<file path="config.mk">
export PLATFORM = asap7
export DESIGN_NAME = alarm_sequencer_flat
export DESIGN_NICKNAME = d
export VERILOG_FILES = /design/src/rtl/alarm_sequencer_if.sv /design/src/rtl/alarm_sequencer.sv /design/src/flat_wrapper.sv
export SDC_FILE = /design/constraint.sdc
export NUM_CORES = 1
export LEC_CHECK = 0
export ABC_CLOCK_PERIOD_IN_PS = 395
export BUFFER_PORTS_ARGS = -buffer_cell BUFx2_ASAP7_75t_R
export CORE_MARGIN = 1
export CORE_UTILIZATION = 41
export CORNER = TC
export DETAILED_ROUTE_END_ITERATION = 6
export PLACE_DENSITY = 0.63
export SYNTH_ARGS = -nofsm -noshare
export SYNTH_HDL_FRONTEND = slang
export SYNTH_SLANG_ARGS = --single-unit
</file>
<file path="constraint.sdc">
# times in ps, capacitances in fF
create_clock -name clk -period 395 [get_ports clk]
set_clock_uncertainty 15 [all_clocks]
set_input_delay 79 -clock clk [delete_from_list [all_inputs] [get_ports clk]]
set_output_delay 79 -clock clk [all_outputs]
set_load 10 [all_outputs]
</file>
<file path="src/rtl/alarm_sequencer_if.sv">
// alarm_sequencer_if
//   Groups the alarm sequencer's control inputs and status outputs.
//   master : drives arm/disarm/motion, observes status (user/debouncer side).
//   slave  : the sequencer itself.
// Signal semantics: arm and disarm are single-cycle synchronous pulses
// sampled on the rising clk edge; motion is a synchronous level. There is no
// valid/ready back-pressure: every input is consumed on the edge it is
// sampled, and every output is a registered level that may be sampled at any
// time away from the rising edge.
//   arm, disarm     : request pulses
//   motion          : debounced motion level
//   buzzer          : buzzer drive
//   armed           : high in ARMED, ENTRY, ALARM, HOLD
//   alarm_active    : high in ALARM only
//   state[2:0]      : current state code
//   alarm_count[7:0]: saturating count of ALARM entries
interface alarm_sequencer_if;
  logic       arm;
  logic       disarm;
  logic       motion;
  logic       buzzer;
  logic       armed;
  logic       alarm_active;
  logic [2:0] state;
  logic [7:0] alarm_count;

  modport master (
    output arm, disarm, motion,
    input  buzzer, armed, alarm_active, state, alarm_count
  );

  modport slave (
    input  arm, disarm, motion,
    output buzzer, armed, alarm_active, state, alarm_count
  );
endinterface

</file>
<file path="src/rtl/alarm_sequencer.sv">
// alarm_sequencer
//   Arming/alarm state machine for the motion-detect buzzer path. Times the
//   exit, entry and alarm windows from a prescaled tick and drives the buzzer
//   with a state-dependent beep pattern.
// Ports:
//   clk   : system clock
//   reset : asynchronous, active-high
//   bus   : alarm_sequencer_if.slave (arm/disarm/motion in; buzzer, armed,
//           alarm_active, state, alarm_count out)
module alarm_sequencer #(
  parameter int TICK_DIV    = 50000,
  parameter int EXIT_TICKS  = 10000,
  parameter int ENTRY_TICKS = 5000,
  parameter int ALARM_TICKS = 30000,
  parameter int EXIT_BEEP   = 500,
  parameter int ENTRY_BEEP  = 125
) (
  input  logic              clk,
  input  logic              reset,
  alarm_sequencer_if.slave  bus
);

  typedef enum logic [2:0] {
    S_DISARMED = 3'd0,
    S_EXIT     = 3'd1,
    S_ARMED    = 3'd2,
    S_ENTRY    = 3'd3,
    S_ALARM    = 3'd4,
    S_HOLD     = 3'd5
  } state_t;

  localparam int MAX_TICKS_A = (EXIT_TICKS > ENTRY_TICKS) ? EXIT_TICKS : ENTRY_TICKS;
  localparam int MAX_TICKS   = (MAX_TICKS_A > ALARM_TICKS) ? MAX_TICKS_A : ALARM_TICKS;
  localparam int MAX_BEEP    = (EXIT_BEEP > ENTRY_BEEP) ? EXIT_BEEP : ENTRY_BEEP;
  localparam int PW = $clog2(TICK_DIV);
  localparam int TW = (MAX_TICKS > 1) ? $clog2(MAX_TICKS) : 1;
  localparam int BW = (MAX_BEEP > 1) ? $clog2(MAX_BEEP) : 1;

  state_t         state_q, state_d;
  logic [PW-1:0]  presc_q, presc_d;
  logic [TW-1:0]  tick_q, tick_d;
  logic [BW-1:0]  beep_q, beep_d;
  logic           phase_q, phase_d;
  logic [7:0]     count_q, count_d;
  logic           buzzer_q, buzzer_d;
  logic           armed_q, armed_d;
  logic           active_q, active_d;

  logic           timed;
  logic           tick_w;
  logic           expire;
  logic [TW-1:0]  len_m1;
  logic [BW-1:0]  beep_m1;

  // Window length and beep half-period (both minus one) of the current state.
  always_comb begin
    len_m1  = '0;
    beep_m1 = '0;
    timed   = 1'b0;
    case (state_q)
      S_EXIT: begin
        len_m1  = TW'(EXIT_TICKS - 1);
        beep_m1 = BW'(EXIT_BEEP - 1);
        timed   = 1'b1;
      end
      S_ENTRY: begin
        len_m1  = TW'(ENTRY_TICKS - 1);
        beep_m1 = BW'(ENTRY_BEEP - 1);
        timed   = 1'b1;
      end
      S_ALARM: begin
        len_m1  = TW'(ALARM_TICKS - 1);
        timed   = 1'b1;
      end
      default: ;
    endcase
  end

  assign tick_w = timed && (presc_q == PW'(TICK_DIV - 1));
  assign expire = tick_w && (tick_q == len_m1);

  always_comb begin
    state_d  = state_q;
    presc_d  = presc_q;
    tick_d   = tick_q;
    beep_d   = beep_q;
    phase_d  = phase_q;
    count_d  = count_q;
    buzzer_d = 1'b0;
    armed_d  = 1'b0;
    active_d = 1'b0;

    case (state_q)
      S_DISARMED: if (bus.arm && !bus.disarm) state_d = S_EXIT;
      S_EXIT: begin
        if (bus.disarm)  state_d = S_DISARMED;
        else if (expire) state_d = S_ARMED;
      end
      S_ARMED: begin
        if (bus.disarm)      state_d = S_DISARMED;
        else if (bus.motion) state_d = S_ENTRY;
      end
      S_ENTRY: begin
        if (bus.disarm) state_d = S_DISARMED;
        else if (expire) begin
          state_d = S_ALARM;
          if (count_q != 8'hFF) count_d = count_q + 8'd1;
        end
      end
      S_ALARM: begin
        if (bus.disarm)  state_d = S_DISARMED;
        else if (expire) state_d = S_HOLD;
      end
      S_HOLD: begin
        if (bus.disarm)       state_d = S_DISARMED;
        else if (!bus.motion) state_d = S_ARMED;
      end
      default: state_d = S_DISARMED;
    endcase

    // Every state change restarts the window and the beep pattern at "on".
    if (state_d != state_q) begin
      presc_d = '0;
      tick_d  = '0;
      beep_d  = '0;
      phase_d = 1'b1;
    end else if (timed) begin
      presc_d = tick_w ? '0 : presc_q + PW'(1);
      if (tick_w) begin
        tick_d = tick_q + TW'(1);
        // beep_q tracks (tick counter mod half-period) without a divider.
        if (beep_q == beep_m1) begin
          beep_d  = '0;
          phase_d = ~phase_q;
        end else begin
          beep_d = beep_q + BW'(1);
        end
      end
    end

    // Outputs are registered from the next state so they move with state.
    case (state_d)
      S_EXIT, S_ENTRY: buzzer_d = phase_d;
      S_ALARM:         buzzer_d = 1'b1;
      default:         buzzer_d = 1'b0;
    endcase
    armed_d  = (state_d == S_ARMED) || (state_d == S_ENTRY) ||
               (state_d == S_ALARM) || (state_d == S_HOLD);
    active_d = (state_d == S_ALARM);
  end

  always_ff @(posedge clk or posedge reset) begin
    if (reset) begin
      state_q  <= S_DISARMED;
      presc_q  <= '0;
      tick_q   <= '0;
      beep_q   <= '0;
      phase_q  <= 1'b0;
      count_q  <= 8'd0;
      buzzer_q <= 1'b0;
      armed_q  <= 1'b0;
      active_q <= 1'b0;
    end else begin
      state_q  <= state_d;
      presc_q  <= presc_d;
      tick_q   <= tick_d;
      beep_q   <= beep_d;
      phase_q  <= phase_d;
      count_q  <= count_d;
      buzzer_q <= buzzer_d;
      armed_q  <= armed_d;
      active_q <= active_d;
    end
  end

  assign bus.state        = state_q;
  assign bus.buzzer       = buzzer_q;
  assign bus.armed        = armed_q;
  assign bus.alarm_active = active_q;
  assign bus.alarm_count  = count_q;

endmodule

</file>
<file path="src/flat_wrapper.sv">
// flat-port wrapper written by rule: the top's interface ports become plain ports
module alarm_sequencer_flat 
#(
  parameter int TICK_DIV    = 50000,
  parameter int EXIT_TICKS  = 10000,
  parameter int ENTRY_TICKS = 5000,
  parameter int ALARM_TICKS = 30000,
  parameter int EXIT_BEEP   = 500,
  parameter int ENTRY_BEEP  = 125
)
  (clk, reset, bus_arm, bus_disarm, bus_motion, bus_buzzer, bus_armed, bus_alarm_active, bus_state, bus_alarm_count);
  alarm_sequencer_if bus_i ();
  input  logic clk;
  input  logic reset;
  input wire logic [$bits(bus_i.arm)-1:0] bus_arm;
  input wire logic [$bits(bus_i.disarm)-1:0] bus_disarm;
  input wire logic [$bits(bus_i.motion)-1:0] bus_motion;
  output wire logic [$bits(bus_i.buzzer)-1:0] bus_buzzer;
  output wire logic [$bits(bus_i.armed)-1:0] bus_armed;
  output wire logic [$bits(bus_i.alarm_active)-1:0] bus_alarm_active;
  output wire logic [$bits(bus_i.state)-1:0] bus_state;
  output wire logic [$bits(bus_i.alarm_count)-1:0] bus_alarm_count;
  assign bus_i.arm = bus_arm;
  assign bus_i.disarm = bus_disarm;
  assign bus_i.motion = bus_motion;
  assign bus_buzzer = bus_i.buzzer;
  assign bus_armed = bus_i.armed;
  assign bus_alarm_active = bus_i.alarm_active;
  assign bus_state = bus_i.state;
  assign bus_alarm_count = bus_i.alarm_count;
  alarm_sequencer #(.TICK_DIV(TICK_DIV), .EXIT_TICKS(EXIT_TICKS), .ENTRY_TICKS(ENTRY_TICKS), .ALARM_TICKS(ALARM_TICKS), .EXIT_BEEP(EXIT_BEEP), .ENTRY_BEEP(ENTRY_BEEP)) u_core (.clk(clk), .reset(reset), .bus(bus_i));
endmodule
</file>
== After elaboration in Yosys (flattened, before gate mapping) ==
Cells that the tools add are included.
Storage, ports and cells
  flip-flop bits (word level): 55
  output and inout port bits: 14
  word-level logic and storage cells: 74
Cells by class
  $add $sub $neg: 4
  eq/ne operators: 15
  muxes and demuxes: 30
  bitwise gates (word level): 2
  reductions and logical operators: 14
Operator list (number)
  $mux W16: 3
  $mux W15: 3
  $pmux W15 S3: 1
  $mux W9: 4
  $mux W3: 11
  $pmux W3 S6: 1
  $pmux W9 S2: 1
  $add A16 B1 Y16 const B: 1
  $eq A16 B16 Y1 const B: 1
  $add A15 B1 Y15 const B: 1
  $eq A15 B15 Y1: 1
  $eq A3 B2 Y1 const B: 4
  $eq A3 B3 Y1 const B: 4
  $add A9 B1 Y9 const B: 1
  $eq A9 B9 Y1: 1
  $add A8 B1 Y8 const B: 1
  $ne A8 B8 Y1 const B: 1
  $eq A3 B1 Y1 const B: 2
  $mux W1: 5
  $reduce_and A4 Y1: 1
  $reduce_bool A2 Y1: 2
  $logic_and A1 B1 Y1: 3
  $logic_not A3 Y1: 1
  $logic_or A1 B1 Y1: 3
  7 further kinds: 8

== Longest topological paths before layout ==
Gate-level depths: netlist (run 1).
  depth after elaboration: 12
  mapped depth: 10
  mapped depth without buffers: 8

== Worst setup path after synthesis (run 1) ==
OpenSTA, ideal clock, no wires.
  path type: flip-flop to flip-flop
  start: register u_core.state_q[0], in the netlist u_core.bus.state[0]
  end: register u_core.tick_q[13]
  library setup time: 19.9 ps
  arrival time: 396.9 ps
  data required time: 360.1 ps
  slack: -36.8 ps
  cell stages (with the launch flop): 10
  buffers on the path: 1
  path through: DFFASRHQNx1 -> INVx2 -> BUFx3 -> NAND2x2 -> AO21x1 -> OR4x1 -> OR5x1 -> OR5x1 -> NAND2x1 -> AND3x2
On the way
  longest elaborated chain between the ends: 11
  elaborated cells between the ends (all ways): 29
  classes of those cells: eq/ne (7); mux (15); reduce/logical (7)
Ends and longest elaborated chain
  start: declaration: line alarm_sequencer.sv:39  | state_t state_q, state_d;
  start signal: assignment: line alarm_sequencer.sv:164  | state_q <= state_d;
  parallel branches: the longest is 11 deep, another holds $pmux W15 S3
  end signal: assignment: line alarm_sequencer.sv:166  | tick_q <= tick_d;
  end: declaration: line alarm_sequencer.sv:41  | logic [TW-1:0] tick_q, tick_d;
Parallel ways; which one is timed is not known.
A chain may end at the register's enable or synchronous reset.

== Worst setup path after layout (run 1) ==
  start: register u_core.state_q[2], in the netlist u_core.bus.state[2]
  end: register u_core.tick_q[14]
The elaborated chain is that of the path after synthesis.

==> impl_metrics.py, run 1 <==
metrics = {
    "outcome": {
        "outcome": "finished with violations",
        "failed_checks": "setup timing",
    },
    "timing": {
        "max_freq_mhz": 2460,
        "setup_violations": 36,
        "rsz0062_at_grt": "true",
        "worst_slew_pin_slew_ps": 132,
        "min_period_ps": 406,
        "slew_violations": 0,
        "maxSlewHeadroom_pct": 58.8,
        "setup_slack_ps": -11.1,
        "setup_tns_ps": -203,
        "finalHoldViolations": 0,
        "fin_crit_sh_pct": 103,
    },
    "final_layout": {
        "final_layout_size_suffix_gt1_share_pct": 34.9,
        "nNetsFinal": 501,
        "seqCellArea_sq_um": 20.8,
        "layout_common_cells": "DFFASRHQNx1, TIEHIx1, BUFx3, INVx1, AND3x1",
        "antenna_cells": 0,
        "area_delta_synth_final_pct": 22.9,
        "fillers": 653,
        "multi_input_area_sq_um": 27.5,
    },
    "global_route": {
        "overflow": 0,
        "grt_usage_pct": 7.12,
        "grt_pass1_vias": 3471,
        "grt_max_degree": 30,
        "grt_pass1_wl_mm": 1.65,
    },
    "place": {
        "hpwl_um": 750,
        "pre_cts_ws_ps": -4.08,
        "io_buffers": 18,
        "gp_congestion": 0.582,
    },
    "worst_setup_path": {
        "arrival_ps": 448,
        "critPathLaunch": "u_core.bus.state[2]",
        "crit_end": "u_core.tick_q[14]",
        "worstPathMaxFanout": 13,
        "crit_required_ps": 437,
        "r2r_setup_slack_ps": -11,
        "end_kind": "flop",
        "reg2reg_to": "u_core.tick_q[14]",
        "crit_type": "flop to flop",
        "worstSetupStartpointType": "flop",
        "r2r_start": "u_core.bus.state[2]",
        "rr_worst_depth": 10,
    },
    "logic_synthesis": {
        "yosysSeqAreaShare_pct": 40.6,
        "yosys.cell_types.count": 35,
        "synth_cells": 374,
        "yosysWarnings": 1,
        "synth_area_sq_um": 51.4,
        "async_flop_share_pct": 100,
        "synth.avg_cell_area_sq_um": 0.137,
        "ys_seq_elements": 55,
        "ys.flop_type": "DFFASRHQNx1",
    },
    "floorplanning": {
        "start_util_pct": 41.7,
        "io_pins": 19,
        "coreArea_sq_um": 123,
        "die_w_um": 13.2,
        "die_y_um": 13.2,
        "dieArea_sq_um": 174,
        "num_rows": 41,
    },
    "clock_tree": {
        "clock_latency_ps": 61,
        "clockBufferDepth": 2,
        "clkTransAtPathRegs_ps": 29,
        "postCtsHoldBufs": 0,
        "cts-root-buf": "BUFx4",
        "cts_tree": "done",
        "ctsHtreeMaxLevel": 2,
        "cts_buffers": 5,
        "numClockSinks": 55,
    },
    "flow_run": {
        "drv_cap": 0,
    },
    "pwr": {
        "powerDensity_mw_per_mm2": 3750,
        "ir_drop_uv": 3040,
        "power_leakage_nw": 55.5,
    },
    "drt": {
        "vias": 3946,
        "firstDrtPassIters": 4,
        "post-route-drc-count": 0,
        "vias_per_cell": 6.83,
        "drtAntennaViolNets": 0,
        "drt_iter0_drc": 70,
        "wl_per_cell_um": 1.72,
        "routed_wl_um": 997,
    },
    "worst_hold_path": {
        "hold_path_class": "input pin to asynchronous set/reset pin",
    },
}
worst min path at each step:
stage                     slack, ps                        end                 startpoint
after floorplan                  41  u_core.bus.alarm_count[7]  u_core.bus.alarm_count[7]
after global placement           43  u_core.bus.alarm_count[7]  u_core.bus.alarm_count[7]
after detailed placement         44  u_core.bus.alarm_count[7]  u_core.bus.alarm_count[7]
after CTS                        25        u_core.bus.state[1]                      reset
after global routing             22           u_core.bus.armed                      reset
final                            22           u_core.bus.armed                      reset
power breakdown:
group,switching (W),internal [W],leakage [nW],total (W)
Combinational,0.0000312,0.0000264,46.5,0.0000577
Sequential,0.00000160,0.000100,8.18,0.000102
Clock,0.0000507,0.0000267,0.742,0.0000774
cells by family after synthesis:
family                 share of synthesized area (%)
XOR/XNOR                                        5.93
AND/OR/NAND/NOR                                 29.0
other                                         0.0851
flip-flops                                      40.6
AO/OA/AOI/OAI                                   18.0
buffers and inverters                           6.41
routing by layer:
layer	GRT usage, %	routed length [um]	vias up
M7	0	1	-
M6	0	0	2
M5	1.66	17	3
M4	1.65	48	19
M3	13.9	499	147
M2	17.7	430	2266
M1	-	-	1509
synthesized netlist by cell type, drive strengths merged, types with 14 or more instances:
library cell  number  area share, %
NAND2             14            2.5
INV               43            3.8
AND3              35            6.0
XNOR2             14            4.4
AO21              23            3.9
AND2              23            3.9
OR3               24            4.1
DFFASRHQN         55             41
OA21              17            3.4
OAI21             14            3.2
BUF               17            2.6
worst max-delay path, cell delays in order (launching register included):
cell	delay, ps
DFFASRHQNx1	80
INVx2	26
OR4x1	42
OA211x2	39
AO221x1	32
OR5x1	49
AOI221x1	25
AOI21x1	19
BUFx6f	25
BUFx12f	23
AND2x2	21
sequential cells by signal, summed over array words and instances, names as in the netlist:
| register | flops |
|---|---|
| u_core.beep_q | 9 |
| u_core.bus.alarm_active | 1 |
| u_core.bus.alarm_count | 8 |
| u_core.bus.armed | 1 |
| u_core.bus.buzzer | 1 |
| u_core.bus.state | 3 |
| u_core.phase_q | 1 |
| u_core.presc_q | 16 |
| u_core.tick_q | 15 |
area by class of cell:
class                   instances  share of cell area, %
clock inverters                 1                  0.115
repair buffers                 78                   11.7
tie cells                      55                   3.81
inverters                      43                   3.12
flip-flops and latches         55                   33.0
multi-input cells             258                   43.6
well taps                      82                   3.78
clock buffers                   6                  0.923
per-stage QoR:
| stage | instances | instance area, sq um | power, W | util [%] | hold WS, ps |
|---|---|---|---|---|---|
| 6_report | 578 | 63.2 | 0.000237 | 51.3 | 22.4 |
| 5_1_grt | 578 | 63.2 | 0.000248 | 51.3 | 22.3 |
| 4_1_cts | 577 | 62.6 | 0.000235 | 50.8 | 24.6 |
| 3_5_place_dp | 567 | 61.6 | 0.000158 | 50.0 | 44.2 |
| 3_3_place_gp | 567 | 61.6 | 0.000158 | 50.0 | 43.1 |
| 2_1_floorplan | 428 | 53.8 | 0.000142 | - | 41.5 |
what timing repair did:
item / 4_1_cts / 5_1_grt
setup buffers: 3 / 0
pin swaps: 1 / 8
resized for setup: 3 / 10
endpoints found under the setup margin: 33 / 39
hold endpoints to repair: 0 / 0
cloned: 0 / 1
Note: power is estimated with default switching activity, not from simulation.
==> inputs of run 2 (changes only) <==
--- a/config.mk
+++ b/config.mk
@@ -6,12 +6,12 @@
 export NUM_CORES = 1
 export LEC_CHECK = 0
 export ABC_CLOCK_PERIOD_IN_PS = 395
-export BUFFER_PORTS_ARGS = -buffer_cell BUFx2_ASAP7_75t_R
 export CORE_MARGIN = 1
 export CORE_UTILIZATION = 41
 export CORNER = TC
 export DETAILED_ROUTE_END_ITERATION = 6
-export PLACE_DENSITY = 0.63
+export DONT_BUFFER_PORTS = 1
+export PLACE_DENSITY = 0.68
 export SYNTH_ARGS = -nofsm -noshare
 export SYNTH_HDL_FRONTEND = slang
 export SYNTH_SLANG_ARGS = --single-unit
==> run 2 against run 1 <==
Highest routed layer is now M5. Critical endpoint is now u_core.presc_q[5]. Non-clock buffer count down 15. Critical path type unchanged. Critical path depth increased by 1. Register-to-register slack got worse by 6 ps. Final area is 1.7% lower. The flow still finishes with violations (setup timing). Cell count fell by 2.4%. Hold slack got worse by 13 ps.
==> impl_metrics.py, run 2 (synthesis results as in run 1) <==
metrics = {
    "outcome": {
        "outcome": "finished with violations",
        "failed_checks": "setup timing",
    },
    "timing": {
        "rsz0062_at_grt": "true",
        "maxSlewHeadroom_pct": 23.3,
        "slew_violations": 0,
        "setup_tns_ps": -431,
        "setup_slack_ps": -17.4,
        "fin_crit_sh_pct": 104,
        "max_freq_mhz": 2420,
        "min_period_ps": 412,
        "worst_slew_pin_slew_ps": 245,
        "finalHoldViolations": 0,
        "setup_violations": 37,
    },
    "clock_tree": {
        "numClockSinks": 55,
        "cts_buffers": 5,
        "cts-root-buf": "BUFx4",
        "clkTransAtPathRegs_ps": 34,
        "cts_tree": "done",
        "ctsHtreeMaxLevel": 2,
        "clockBufferDepth": 2,
        "clock_latency_ps": 62,
    },
    "place": {
        "dpl_cell_area_sq_um": 59.5,
        "place_inst": 544,
        "hpwl_um": 756,
        "gp_congestion": 0.548,
        "io_buffers": 0,
    },
    "floorplanning": {
        "io_pins": 19,
        "die_y_um": 13.2,
        "die_w_um": 13.2,
        "start_util_pct": 41.7,
        "num_rows": 41,
        "dieArea_sq_um": 174,
        "coreArea_sq_um": 123,
    },
    "worst_setup_path": {
        "worstPathMaxFanout": 11,
        "crit_type": "flop to flop",
        "r2r_setup_slack_ps": -17,
        "crit_required_ps": 435,
        "crit_path_max_incr_delay_ps": 69,
        "crit_slowest_cell": "DFFASRHQNx1",
        "crit_top_cell": "BUFx6f",
        "path_cells": "BUFx3, BUFx6f, XNOR2x2, OR3x1, AO21x1, AO221x1, OR5x1, AOI221x1, AOI21x1, BUFx6f, OA211x2",
        "worstSetupStartpointType": "flop",
        "arrival_ps": 453,
        "end_kind": "flop",
    },
    "final_layout": {
        "layout_common_cells": "DFFASRHQNx1, TIEHIx1, BUFx3, INVx1, AND3x1",
        "final_layout_size_suffix_gt1_share_pct": 33.4,
        "design_area_sq_um": 62.1,
        "final_core_util_pct": 50.4,
        "final_cells": 564,
        "largest-register": "u_core.presc_q",
        "antenna_cells": 0,
        "nNetsFinal": 486,
        "area_delta_synth_final_pct": 20.8,
        "reg.largest.list": "u_core.presc_q (16), u_core.tick_q (15), u_core.beep_q (9)",
        "largest_reg_flops": 16,
    },
    "flow_run": {
        "drv_cap": 0,
    },
    "pwr": {
        "switching_power_w": 0.0000847,
        "power_leakage_nw": 53.2,
        "power.total_w": 0.000254,
        "pwr-share-clk_pct": 37.4,
        "comb_power_share_pct": 22.6,
        "internal-power_w": 0.000169,
        "p_seq_share_pct": 40.0,
        "p_sw_share_pct": 33.3,
        "ir_drop_uv": 2360,
        "powerDensity_mw_per_mm2": 4090,
    },
    "global_route": {
        "grt_max_degree": 56,
        "overflow": 0,
        "grt_pass1_vias": 3541,
        "grt_usage_pct": 7.06,
        "grt_pass1_wl_mm": 1.65,
    },
    "drt": {
        "vias_per_cell": 6.94,
        "routed_wl_mm": 1.02,
        "wl_per_cell_um": 1.81,
        "vias": 3913,
        "drtAntennaViolNets": 0,
        "drt_iter0_drc": 100,
        "post-route-drc-count": 0,
        "firstDrtPassIters": 4,
    },
    "worst_hold_path": {
        "hold_path_class": "input pin to flop",
    },
}
-- run 2: changes by cell type in the layout (fill, tap and decap cells not counted), moves of 2 or more --
| cell | change |
|---|---|
| AND3x1 | -2 |
| AND3x2 | +2 |
| BUFx2 | -18 |
| BUFx3 | +6 |
| BUFx6f | -3 |
-- run 2: worst max-delay path, delay by kind of cell (launching register included) --
family / cells / cell delay [ps]
DFF: 1 / 69
AOI/OAI and AO/OA: 5 / 141
buffers and inverters: 3 / 70
xor gates and xnor gates: 1 / 34
and+or+nand+nor: 2 / 72
-- run 2: cell type report --
cell class / count / area, sq um
multi-input combinational: 258 / 27.6
clock buffer: 7 / 0.889
clock inverter: 1 / 0.0729
tap: 82 / 2.39
fill: 626 / 61.0
inverter: 43 / 1.97
sequential: 55 / 20.8
tie: 55 / 2.41
timing repair buffer: 63 / 5.96
-- run 2: final timing paths --
check | startpoint | endpoint | cells after the start
worst max-delay path | u_core.bus.state[2] | u_core.presc_q[5] | 11
worst min-delay path | bus_disarm | u_core.bus.buzzer | 2
worst max register to register | u_core.bus.state[2] | u_core.presc_q[5] | 11
worst min register to register | u_core.bus.alarm_count[7] | u_core.bus.alarm_count[7] | 1
max in group asynchronous | reset | u_core.presc_q[8] | 1
min in group asynchronous | reset | u_core.bus.armed | 1
-- run 2: stage by stage --
stage	hold slack, ps	worst slack (ps)
final	9.08	-17.4
after global routing	8.64	-25.1
after CTS	2.54	-15.4
after detailed placement	46.2	-9.36
after global placement	43.8	-5.39
after floorplan	41.5	-32.0
-- run 2: per-layer routing --
layer | vias up | track usage [%] | wire, um
M1 | 1480 | - | -
M2 | 2251 | 16.1 | 411
M3 | 158 | 15.5 | 539
M4 | 24 | 1.11 | 53
M5 | 0 | 1.50 | 19
M6 | 0 | 0 | 0
M7 | - | 0 | 0
-- run 2: repair_timing --
action | CTS | global route
cloned | 0 | 2
setup buffers | 0 | 9
resized for setup | 2 | 14
pin swaps | 0 | 7
endpoints found under the hold margin | 0 | 1
endpoints found under the setup margin | 13 | 44
hold buffers | 0 | 1
-- run 2: power groups by stage --
stage / Sequential [W] / Combinational [W] / Clock, W
CTS: 0.000102 / 0.0000486 / 0.0000969
global route: 0.000102 / 0.0000602 / 0.000101
global placement: 0.000105 / 0.0000482 / 0
detailed placement: 0.000105 / 0.0000484 / 0
finish: 0.000101 / 0.0000575 / 0.0000950
floorplan: 0.000107 / 0.0000359 / 0
==> inputs of run 3 (changes only) <==
==> constraint.sdc (replaced) <==
# times in ps, capacitances in fF
create_clock -name clk -period 395 [get_ports clk]
set_clock_uncertainty 15 [all_clocks]
set_input_delay 19.75 -clock clk [delete_from_list [all_inputs] [get_ports clk]]
set_output_delay 19.75 -clock clk [all_outputs]
set_load 10 [all_outputs]
==> run 3 against run 2 <==
The run ends with hold timing, setup timing unresolved. Flip-flop and latch count unchanged. Clock power about the same. Critical path depth unchanged. Critical endpoint is now u_core.presc_q[13]. Largest cell class unchanged.
==> impl_metrics.py, run 3 (synthesis results as in run 1) <==
metrics = {
    "outcome": {
        "outcome": "finished with violations",
        "failed_checks": "hold timing, setup timing",
    },
    "global_route": {
        "overflow": 0,
        "grt_pass1_wl_mm": 1.67,
        "grt_max_degree": 56,
        "grt_usage_pct": 7.16,
        "grt_pass1_vias": 3592,
    },
    "timing": {
        "maxSlewHeadroom_pct": 24.1,
        "worst_slew_pin_slew_ps": 243,
        "max_freq_mhz": 2430,
        "fin_crit_sh_pct": 104,
        "min_period_ps": 412,
        "hold_ws_ps": -0.632,
        "finalHoldViolations": 1,
        "setup_tns_ps": -456,
        "rsz0062_at_grt": "true",
        "setup_slack_ps": -17.3,
        "slew_violations": 0,
        "setup_violations": 37,
    },
    "clock_tree": {
        "clkTransAtPathRegs_ps": 34,
        "cts_tree": "done",
        "cts-root-buf": "BUFx4",
        "cts_buffers": 5,
        "clock_latency_ps": 62,
        "clockBufferDepth": 2,
        "numClockSinks": 55,
        "ctsHtreeMaxLevel": 2,
    },
    "pwr": {
        "comb_power_share_pct": 23.1,
        "power_leakage_nw": 54.0,
        "internal-power_w": 0.000170,
        "switching_power_w": 0.0000855,
        "pwr-share-clk_pct": 37.3,
        "p_sw_share_pct": 33.4,
        "ir_drop_uv": 2360,
        "powerDensity_mw_per_mm2": 4070,
        "p_seq_share_pct": 39.7,
    },
    "drt": {
        "firstDrtPassIters": 4,
        "vias": 3948,
        "vias_per_cell": 6.89,
        "drt_iter0_drc": 79,
        "post-route-drc-count": 0,
        "wl_per_cell_um": 1.81,
        "drtAntennaViolNets": 0,
        "routed_wl_mm": 1.04,
    },
    "final_layout": {
        "reg.largest.list": "u_core.presc_q (16), u_core.tick_q (15), u_core.beep_q (9)",
        "area_delta_synth_final_pct": 22.1,
        "layout_common_cells": "DFFASRHQNx1, TIEHIx1, BUFx3, INVx1, AND3x1",
        "seqCellArea_sq_um": 20.8,
        "fillers": 626,
        "antenna_cells": 0,
        "final_cells": 573,
        "largest_reg_flops": 16,
        "final_layout_size_suffix_gt1_share_pct": 34.8,
        "multi_input_area_sq_um": 27.6,
        "nNetsFinal": 495,
        "largest-register": "u_core.presc_q",
    },
    "floorplanning": {
        "num_rows": 41,
        "die_y_um": 13.2,
        "coreArea_sq_um": 123,
        "start_util_pct": 41.7,
        "die_w_um": 13.2,
        "io_pins": 19,
        "dieArea_sq_um": 174,
    },
    "worst_setup_path": {
        "end_kind": "flop",
        "worstPathMaxFanout": 11,
        "crit_required_ps": 435,
        "worstSetupStartpointType": "flop",
        "crit_type": "flop to flop",
        "arrival_ps": 452,
    },
    "place": {
        "place_inst": 544,
        "io_buffers": 0,
        "gp_congestion": 0.548,
        "hpwl_um": 756,
    },
    "flow_run": {
        "drv_cap": 0,
    },
    "worst_hold_path": {
        "hold_path_class": "input pin to flop",
    },
}
==> run 3: cell types whose count changed in the layout (fill, tap and decap cells not counted), sizes merged <==
cell  change
BUF       +9
==> run 3: repair_timing <==
item	4_1_cts	5_1_grt
pin swaps	0	9
setup buffers	0	9
endpoints found under the hold margin	71	0
cloned	0	2
endpoints found under the setup margin	13	44
hold buffers	10	0
resized for setup	2	15
==> run 3: area by class of cell <==
class | instances | share of cell area, %
Tie cell | 55 | 3.83
Sequential cell | 55 | 33.2
Clock buffer | 7 | 1.42
Inverter | 43 | 3.14
Clock inverter | 1 | 0.116
Timing Repair Buffer | 72 | 10.5
Tap cell | 82 | 3.81
Multi-Input combinational cell | 258 | 43.9
==> run 3: power by group through the flow <==
| stage | Combinational [W] | Sequential (W) | Clock [W] |
|---|---|---|---|
| finish | 0.0000590 | 0.000101 | 0.0000953 |
| global route | 0.0000619 | 0.000102 | 0.000101 |
| CTS | 0.0000504 | 0.000102 | 0.0000969 |
| detailed placement | 0.0000484 | 0.000105 | 0 |
| global placement | 0.0000482 | 0.000105 | 0 |
| floorplan | 0.0000359 | 0.000107 | 0 |
==> run 3: final timing paths <==
check / start / to / slack, ps / depth (start not counted)
max: u_core.bus.state[2] / u_core.presc_q[13] / -17 / 11
min: bus_disarm / u_core.phase_q / -0.6 / 4
min in group asynchronous: reset / u_core.bus.state[0] / 12 / 3
max reg2reg: u_core.bus.state[2] / u_core.presc_q[13] / -17 / 11
max in group asynchronous: reset / u_core.bus.armed / 263 / 4
min reg2reg: u_core.bus.alarm_count[7] / u_core.bus.alarm_count[7] / 45 / 1
==> run 3: metrics by stage <==
step | setup WS (ps) | power [W] | instance area [sq um] | utilization [%]
finish | -17.3 | 0.000256 | 62.8 | 51.0
global route | -25.1 | 0.000265 | 62.8 | 51.0
CTS | -15.4 | 0.000249 | 61.2 | 49.7
detailed placement | -9.36 | 0.000153 | 59.5 | 48.3
global placement | -5.39 | 0.000153 | 59.5 | 48.3
floorplan | -32.0 | 0.000142 | 53.8 | -
==> run 3: critical path: stages, from the launching register on <==
cell	delay, ps
DFFASRHQNx1	69
BUFx3	25
BUFx6f	19
XNOR2x2	34
OR3x1	28
AO21x1	25
AO221x1	31
OR5x1	43
AOI221x1	25
AOI21x1	22
BUFx6f	26
OA211x2	39
==> run 3: routing by layer <==
metal	part of all wire (%)	routed length (um)	GRT usage, %
M7	0	0	0
M6	0	0	0
M5	1.8	19	1.50
M4	4.7	49	1.08
M3	53	549	15.8
M2	40	416	16.3
